## config.mk

```make
export PLATFORM = asap7
export DESIGN_NAME = freq_result_calc
export DESIGN_NICKNAME = d
export VERILOG_FILES = /design/src/rtl/freq_result_calc_pkg.sv /design/src/rtl/freq_result_calc_seq_divider.sv /design/src/rtl/freq_result_calc.sv
export SDC_FILE = /design/constraint.sdc
export NUM_CORES = 2
export LEC_CHECK = 0
export BUFFER_PORTS_ARGS = -buffer_cell BUFx2_ASAP7_75t_R
export CAP_MARGIN = 20
export CORE_UTILIZATION = 50
export CORNER = BC
export CTS_CLUSTER_DIAMETER = 40
export DETAILED_ROUTE_END_ITERATION = 7
export GPL_TIMING_DRIVEN = 0
export PLACE_DENSITY = 0.71
export SLEW_MARGIN = 10
export SYNTH_ARGS = -nofsm -noshare
export SYNTH_HDL_FRONTEND = slang
export SYNTH_HIERARCHICAL = 1
export SYNTH_MINIMUM_KEEP_SIZE = 0
export SYNTH_SLANG_ARGS = --single-unit
```

## constraint.sdc

```tcl
# times in ps, capacitances in fF
create_clock -name clk_fs -period 570 [get_ports clk_fs]
set_clock_uncertainty 15 [all_clocks]
set_input_delay 114 -clock clk_fs [delete_from_list [all_inputs] [get_ports clk_fs]]
set_output_delay 114 -clock clk_fs [all_outputs]
set_load 1 [all_outputs]
```

## src/rtl/freq_result_calc_pkg.sv

```systemverilog
// Shared constants, FSM encoding and measurement payload for the frequency/duty
// result stage that sits behind the gated reciprocal counter.
package freq_result_calc_pkg;

    // Counter gate terminal count; GATE_CNT_MAX+1 clocks at FS_HZ_DEF is a 1 s half-period.
    localparam int unsigned GATE_CNT_MAX   = 49_999_999;
    localparam int unsigned FS_HZ_DEF      = GATE_CNT_MAX + 1;
    localparam int unsigned DUTY_SCALE_DEF = 1000;
    localparam int unsigned DIV_W_DEF      = 64;
    localparam int unsigned CNT_W          = 32;
    localparam int unsigned DUTY_W         = 10;

    typedef enum logic [2:0] {
        ST_IDLE  = 3'd0,
        ST_MUL   = 3'd1,
        ST_DIV_F = 3'd2,
        ST_DIV_D = 3'd3,
        ST_DONE  = 3'd4
    } calc_state_e;

    typedef struct packed {
        logic [CNT_W-1:0] fs;
        logic [CNT_W-1:0] fx;
        logic [CNT_W-1:0] duty;
    } meas_t;

endpackage

```

## src/rtl/freq_result_calc_seq_divider.sv

```systemverilog
// Restoring shift-subtract divider: one quotient bit per clock, DIV_W clocks per
// division. The start cycle already performs the first iteration on the inputs.
module freq_result_calc_seq_divider
    import freq_result_calc_pkg::*;
#(
    parameter int unsigned DIV_W = DIV_W_DEF
) (
    input  logic             clk_fs,
    input  logic             rst,
    input  logic             start,
    input  logic [DIV_W-1:0] dividend,
    input  logic [CNT_W-1:0] divisor,
    output logic [DIV_W-1:0] quotient,
    output logic             active,
    output logic             done_c
);

    localparam int unsigned IT_W = $clog2(DIV_W + 1);

    logic [DIV_W-1:0] dq_q, dq_d;
    logic [CNT_W-1:0] rem_q, rem_d;
    logic [CNT_W-1:0] dvs_q, dvs_d;
    logic [IT_W-1:0]  it_q, it_d;
    logic             run_q, run_d;

    logic [DIV_W-1:0] src_dq;
    logic [CNT_W-1:0] src_rem;
    logic [CNT_W-1:0] src_dvs;
    logic [CNT_W:0]   trial;
    logic             q_bit;

    // Dividend register doubles as the quotient: bits shift out the top, quotient bits in the bottom.
    always_comb begin
        src_dq  = start ? dividend : dq_q;
        src_rem = start ? '0 : rem_q;
        src_dvs = start ? divisor : dvs_q;
        trial   = {src_rem, src_dq[DIV_W-1]};
        // A zero divisor never produces a quotient bit, so the result drains to 0.
        q_bit   = (src_dvs != '0) && (trial >= {1'b0, src_dvs});

        dq_d   = dq_q;
        rem_d  = rem_q;
        dvs_d  = dvs_q;
        it_d   = it_q;
        run_d  = run_q;
        done_c = 1'b0;

        if (start || run_q) begin
            dq_d  = {src_dq[DIV_W-2:0], q_bit};
            rem_d = q_bit ? CNT_W'(trial - {1'b0, src_dvs}) : trial[CNT_W-1:0];
            dvs_d = src_dvs;
            it_d  = start ? IT_W'(1) : it_q + IT_W'(1);
            run_d = 1'b1;
            if (it_d == IT_W'(DIV_W)) begin
                run_d  = 1'b0;
                done_c = 1'b1;
            end
        end
    end

    always_ff @(posedge clk_fs) begin
        if (rst) begin
            dq_q  <= '0;
            rem_q <= '0;
            dvs_q <= '0;
            it_q  <= '0;
            run_q <= 1'b0;
        end else begin
            dq_q  <= dq_d;
            rem_q <= rem_d;
            dvs_q <= dvs_d;
            it_q  <= it_d;
            run_q <= run_d;
        end
    end

    assign quotient = dq_q;
    assign active   = run_q;

endmodule

```

## src/rtl/freq_result_calc.sv

```systemverilog
// Converts raw gate-window counts into frequency (Hz) and duty (permille) using
// one time-shared sequential divider; recomputes only when the counts change.
module freq_result_calc
    import freq_result_calc_pkg::*;
#(
    parameter int unsigned FS_HZ      = FS_HZ_DEF,
    parameter int unsigned DUTY_SCALE = DUTY_SCALE_DEF,
    parameter int unsigned DIV_W      = DIV_W_DEF
) (
    input  logic              clk_fs,
    input  logic              rst,
    input  logic [CNT_W-1:0]  fs_cnt_buff,
    input  logic [CNT_W-1:0]  fx_cnt_buff,
    input  logic [CNT_W-1:0]  duty_cycle_data,
    output logic [CNT_W-1:0]  freq_hz,
    output logic [DUTY_W-1:0] duty_permille,
    output logic              result_valid,
    output logic              busy,
    output logic              div_zero
);

    calc_state_e       state_q, state_d;
    meas_t             snap_q, snap_d;
    meas_t             meas_in;
    logic [DIV_W-1:0]  num_f_q, num_f_d;
    logic [DIV_W-1:0]  num_d_q, num_d_d;
    logic [DIV_W-1:0]  quo_f_q, quo_f_d;
    logic [CNT_W-1:0]  freq_q, freq_d;
    logic [DUTY_W-1:0] duty_q, duty_d;
    logic              valid_q, valid_d;
    logic              busy_q, busy_d;
    logic              zero_q, zero_d;

    logic              div_start_c;
    logic [DIV_W-1:0]  div_dividend_c;
    logic [DIV_W-1:0]  div_quotient;
    logic              div_active;
    logic              div_done_c;

    assign meas_in = '{fs: fs_cnt_buff, fx: fx_cnt_buff, duty: duty_cycle_data};

    freq_result_calc_seq_divider #(
        .DIV_W (DIV_W)
    ) u_div (
        .clk_fs   (clk_fs),
        .rst      (rst),
        .start    (div_start_c),
        .dividend (div_dividend_c),
        .divisor  (snap_q.fs),
        .quotient (div_quotient),
        .active   (div_active),
        .done_c   (div_done_c)
    );

    always_comb begin
        state_d        = state_q;
        snap_d         = snap_q;
        num_f_d        = num_f_q;
        num_d_d        = num_d_q;
        quo_f_d        = quo_f_q;
        freq_d         = freq_q;
        duty_d         = duty_q;
        zero_d         = zero_q;
        valid_d        = 1'b0;
        div_start_c    = 1'b0;
        div_dividend_c = num_f_q;

        unique case (state_q)
            ST_IDLE: begin
                // busy_q still covers the result cycle, so a pending change waits one more clock.
                if (!busy_q && (meas_in != snap_q)) begin
                    snap_d  = meas_in;
                    state_d = ST_MUL;
                end
            end
            ST_MUL: begin
                num_f_d = DIV_W'(64'(snap_q.fx) * 64'(FS_HZ));
                num_d_d = DIV_W'(64'(snap_q.duty) * 64'(DUTY_SCALE));
                state_d = ST_DIV_F;
            end
            ST_DIV_F: begin
                div_start_c = !div_active;
                if (div_done_c) begin
                    state_d = ST_DIV_D;
                end
            end
            ST_DIV_D: begin
                div_start_c    = !div_active;
                div_dividend_c = num_d_q;
                // Frequency quotient must be parked before the divider is reloaded.
                if (div_start_c) begin
                    quo_f_d = div_quotient;
                end
                if (div_done_c) begin
                    state_d = ST_DONE;
                end
            end
            ST_DONE: begin
                valid_d = 1'b1;
                if (snap_q.fs == '0) begin
                    freq_d = '0;
                    duty_d = '0;
                    zero_d = 1'b1;
                end else begin
                    freq_d = (quo_f_q > DIV_W'({CNT_W{1'b1}})) ? {CNT_W{1'b1}}
                                                                : CNT_W'(quo_f_q);
                    duty_d = (div_quotient > DIV_W'(DUTY_SCALE)) ? DUTY_W'(DUTY_SCALE)
                                                                  : DUTY_W'(div_quotient);
                    zero_d = 1'b0;
                end
                state_d = ST_IDLE;
            end
            default: state_d = ST_IDLE;
        endcase

        busy_d = (state_d != ST_IDLE) || (state_q == ST_DONE);
    end

    always_ff @(posedge clk_fs) begin
        if (rst) begin
            state_q <= ST_IDLE;
            snap_q  <= '0;
            num_f_q <= '0;
            num_d_q <= '0;
            quo_f_q <= '0;
            freq_q  <= '0;
            duty_q  <= '0;
            valid_q <= 1'b0;
            busy_q  <= 1'b0;
            zero_q  <= 1'b0;
        end else begin
            state_q <= state_d;
            snap_q  <= snap_d;
            num_f_q <= num_f_d;
            num_d_q <= num_d_d;
            quo_f_q <= quo_f_d;
            freq_q  <= freq_d;
            duty_q  <= duty_d;
            valid_q <= valid_d;
            busy_q  <= busy_d;
            zero_q  <= zero_d;
        end
    end

    assign freq_hz       = freq_q;
    assign duty_permille = duty_q;
    assign result_valid  = valid_q;
    assign busy          = busy_q;
    assign div_zero      = zero_q;

endmodule
```

==> run_results.csv <==
group,metric,value,unit
routing,num_vias,43893,
synth,ys_types,44,
worst_setup_path,cp_slowest_cell,"DFFHQNx2",
worst_setup_path,worst-path-stages,21,
grt,grt_pass1_wl,22.5,mm
timing,final_max_slew_viol_count,0,
grt,grtUsageTotal,0.137,
worst_setup_path,critical_path.most_common_cell,"FAx1",
worst_setup_path,cp.arrival,656,ps
grt,grt_pass1_vias,38305,
worst_setup_path,r2r-start,"snap_q[39]$_SDFFE_PP0P_",
timing,relSlewSlack,0.649,
synth,synth_top_area_frac,0.214,
timing,fin_ws,-35.7,ps
worst_setup_path,crit_path_start_kind,"flip-flop",
clock_network,tritoncts,"built",
worst_setup_path,cp-end-kind,"flip-flop",
synth,synthTopCellsByArea,"DFFHQNx1, FAx1, XNOR2x2",
worst_setup_path,startpoint,"snap_q[39]$_SDFFE_PP0P_",
run_status,status,"finished, violations left",
routing,dr_wl_m4,1.92,mm
routing,wire_per_inst,2.74,µm
worst_setup_path,r2r_cells,21,
floorplan,boundaryPins,143,
place,place_ws,-104,ps
clock_network,clock-sinks,434,
worst_setup_path,cp.required,620,ps
worst_setup_path,cp_cell_sequence,"BUFx6f > FAx1 > INVx1 > FAx1 > FAx1 > INVx1 > FAx1 > INVx1 > FAx1 > INVx1 > FAx1 > BUFx3 > XOR2x2 > NAND2x1 > OR3x1 > OA21x2 > OA21x2 > OA21x2 > OR4x1 > AND5x1 > AOI211x1",
timing,worst_pin_slew,112,ps
worst_setup_path,path_class,"flip-flop to flip-flop",
synth,ys_seq_elements,434,
routing,wirelength_m2,5.36,mm
synth,yosysWarnings,33,
routing,wl_m3,7.55,mm
timing,setup_viol,26,
routing,drc,0,
routing,first_pass_iters,5,
grt,grt_start_max_net_pins,26,
floorplan,row_count,127,
final_layout,diodes,0,
clock_network,ctsHoldBuffers,0,
timing,rsz0062_at_grt,"true",
timing,min_period_over_period,1.06,
clock_network,clk_pin_slew,19,ps
routing,postRouteWirelength,15.3,mm
floorplan,fp.dieW,36.4,µm
clock_network,h-tree-depth,1,
grt,overflow,0,
worst_setup_path,cpPeakStageDelay,51,ps
clock_network,clock_path_buffers,3,
worst_setup_path,r2r-end,"num_f_q[54]$_SDFFE_PP0P_",
worst_setup_path,cp-endpoint,"num_f_q[54]$_SDFFE_PP0P_",
routing,ant_nets,0,
run_status,violations,"negative setup slack",
timing,fmax,1650,MHz
clock_network,cts_buffers,26,
flow_run,max-cap-violations,0,
final_layout,final_nets,5702,
synth,syn_area_per_cell,0.122,µm²
hold_path,hold_class,"flip-flop to flip-flop",
synth,synth-async-reset-ratio,0,
worst_setup_path,path_buf_inv,6,
floorplan,die_area,1320,µm²
worst_setup_path,critPathTopFamily,"adder cells",
timing,period_minus_slack,606,ps
synth,synth_area,591,µm²
synth,synth_cells,4857,
timing,hold_violations,0,
synth,synth.largest_area_cell,"DFFHQNx1",
routing,drtIter0Drc,1268,
worst_setup_path,crit_path_max_fanout,4,
floorplan,core,1180,µm²
synth,synth_ff_type,"DFFHQNx1",
clock_network,insertion_delay,82,ps
place,port_buffers,142,
floorplan,initial_utilization,0.502,
routing,vias_per_cell,7.88,
floorplan,die_y,36.4,µm
clock_network,ctsRootBufferMaster,"BUFx8",
synth,synth_seq_area_share,0.214,
final_layout,syn_to_final_growth,9.30,%
place,place_congestion,0.650,
worst_setup_path,reg2reg_slack,-36,ps
final_layout,layout-drive-gt1-share,0.436,
place,dp_hpwl,12.6,mm
-- through the flow --
| step | hold WS [ps] | TNS, ps | instance area [µm²] | util | cells |
|---|---|---|---|---|---|
| 6_report | 28.3 | -621 | 646 | 0.548 | 5567 |
| 4_1_cts | 28.1 | -455 | 640 | 0.543 | 5513 |
| 2_1_floorplan | 26.3 | -291 | 593 | - | 4866 |
| 3_3_place_gp | 27.3 | -2056 | 613 | 0.520 | 5326 |
| 3_5_place_dp | 27.5 | -2348 | 613 | 0.520 | 5326 |
| 5_1_grt | 29.8 | -934 | 646 | 0.548 | 5567 |
-- sequential cells by signal (all words and copies together), names as in the netlist, 10 cells and up --
name	count
freq_hz	32
snap_q	96
quo_f_q	64
num_d_q	39
num_f_q	51
u_div/rem_q	32
u_div/quotient	64
duty_permille	10
u_div/dvs_q	32
-- placed cells by master, fill, tap and decap left out, drive strengths merged, types with 57 or more instances in the layout --
cell type / n
AND2: 283
OA211: 353
NOR2: 215
BUF: 667
MAJ: 74
XOR2: 183
OA21: 190
AOI21: 57
INV: 772
AO21: 225
AND3: 78
DFFHQN: 434
XNOR2: 307
NAND2: 435
OR2: 134
OAI21: 64
OR3: 110
FA: 375
-- metal layers --
| metal | part of all wire | vias to the layer above | global-route usage |
|---|---|---|---|
| M7 | 0 | - | 0 |
| M6 | 0 | 0 | 0 |
| M5 | 0.028 | 0 | 0.0246 |
| M4 | 0.13 | 238 | 0.0283 |
| M3 | 0.49 | 3232 | 0.281 |
| M2 | 0.35 | 24737 | 0.330 |
| M1 | - | 15686 | - |
-- cell type report --
cell class	instances	area, µm²
inverter	765	34.1
buffer	296	26.8
multi-input combinational	3360	407
timing repair buffer	336	28.1
fill	5980	532
clock buffer	35	10.1
tie	10	0.437
tap	318	9.27
sequential	434	127
clock inverter	13	2.80
-- worst min-delay path, stage by stage (launching register included) --
cell and delay [ps]:
DFFHQNx1 37, OR3x1 13, OAI21x1 5
-- worst min-delay path by stage --
stage | from | to | slack [ps] | cells after the start
after floorplan | num_d_q[35]$_SDFFE_PP0P_ | num_d_q[35]$_SDFFE_PP0P_ | 26 | 2
after global placement | num_d_q[35]$_SDFFE_PP0P_ | num_d_q[35]$_SDFFE_PP0P_ | 27 | 2
after detailed placement | num_d_q[35]$_SDFFE_PP0P_ | num_d_q[35]$_SDFFE_PP0P_ | 27 | 2
after CTS | num_d_q[35]$_SDFFE_PP0P_ | num_d_q[35]$_SDFFE_PP0P_ | 28 | 2
after global routing | num_d_q[35]$_SDFFE_PP0P_ | num_d_q[35]$_SDFFE_PP0P_ | 30 | 2
final | num_d_q[35]$_SDFFE_PP0P_ | num_d_q[35]$_SDFFE_PP0P_ | 28 | 2
-- cell usage after synthesis, types with 2 or more instances --
cell      count
INVx1       764
DFFHQNx1    434
NAND2x1     433
FAx1        375
OA211x2     353
XNOR2x2     307
AND2x2      282
BUFx2       265
AO21x1      225
NOR2x1      215
OA21x2      190
XOR2x2      183
OR2x2       134
OR3x1       110
AND3x1       78
MAJx2        74
OAI21x1      64
AOI21x1      57
AO221x1      48
OR4x1        43
AND4x1       35
AOI211x1     27
OAI22x1      20
AND5x1       19
AO32x1       19
OR5x1        18
BUFx3        17
AO22x1       12
BUFx12f      11
AOI22x1       8
NOR3x1        8
AO31x2        6
BUFx6f        4
NAND3x1       4
OA31x2        4
NAND2x2       2
OA222x2       2
-- cells by family (layout without fill, tap and decap cells) --
group,Yosys count,count (layout),share of synthesized area
buffers and inverters,1062,1445,0.0978
AND/OR/NAND/NOR,1382,1382,0.210
flip-flops,434,434,0.214
other,1,10,0.0000740
XOR/XNOR,490,490,0.133
AO/OA/AOI/OAI,1039,1039,0.199
adder cells (fa/ha/maj),449,449,0.146
-- what timing repair did --
action / CTS / global route
endpoints found under the setup margin: 50 / 35
setup buffers: 139 / 55
gates resized for setup: 82 / 34
pin swaps: 111 / 64
cloned: 0 / 0
Power is left out: the tool's default activity adds up to more than one toggle a clock period on the data nets, which glitch-free logic cannot reach.
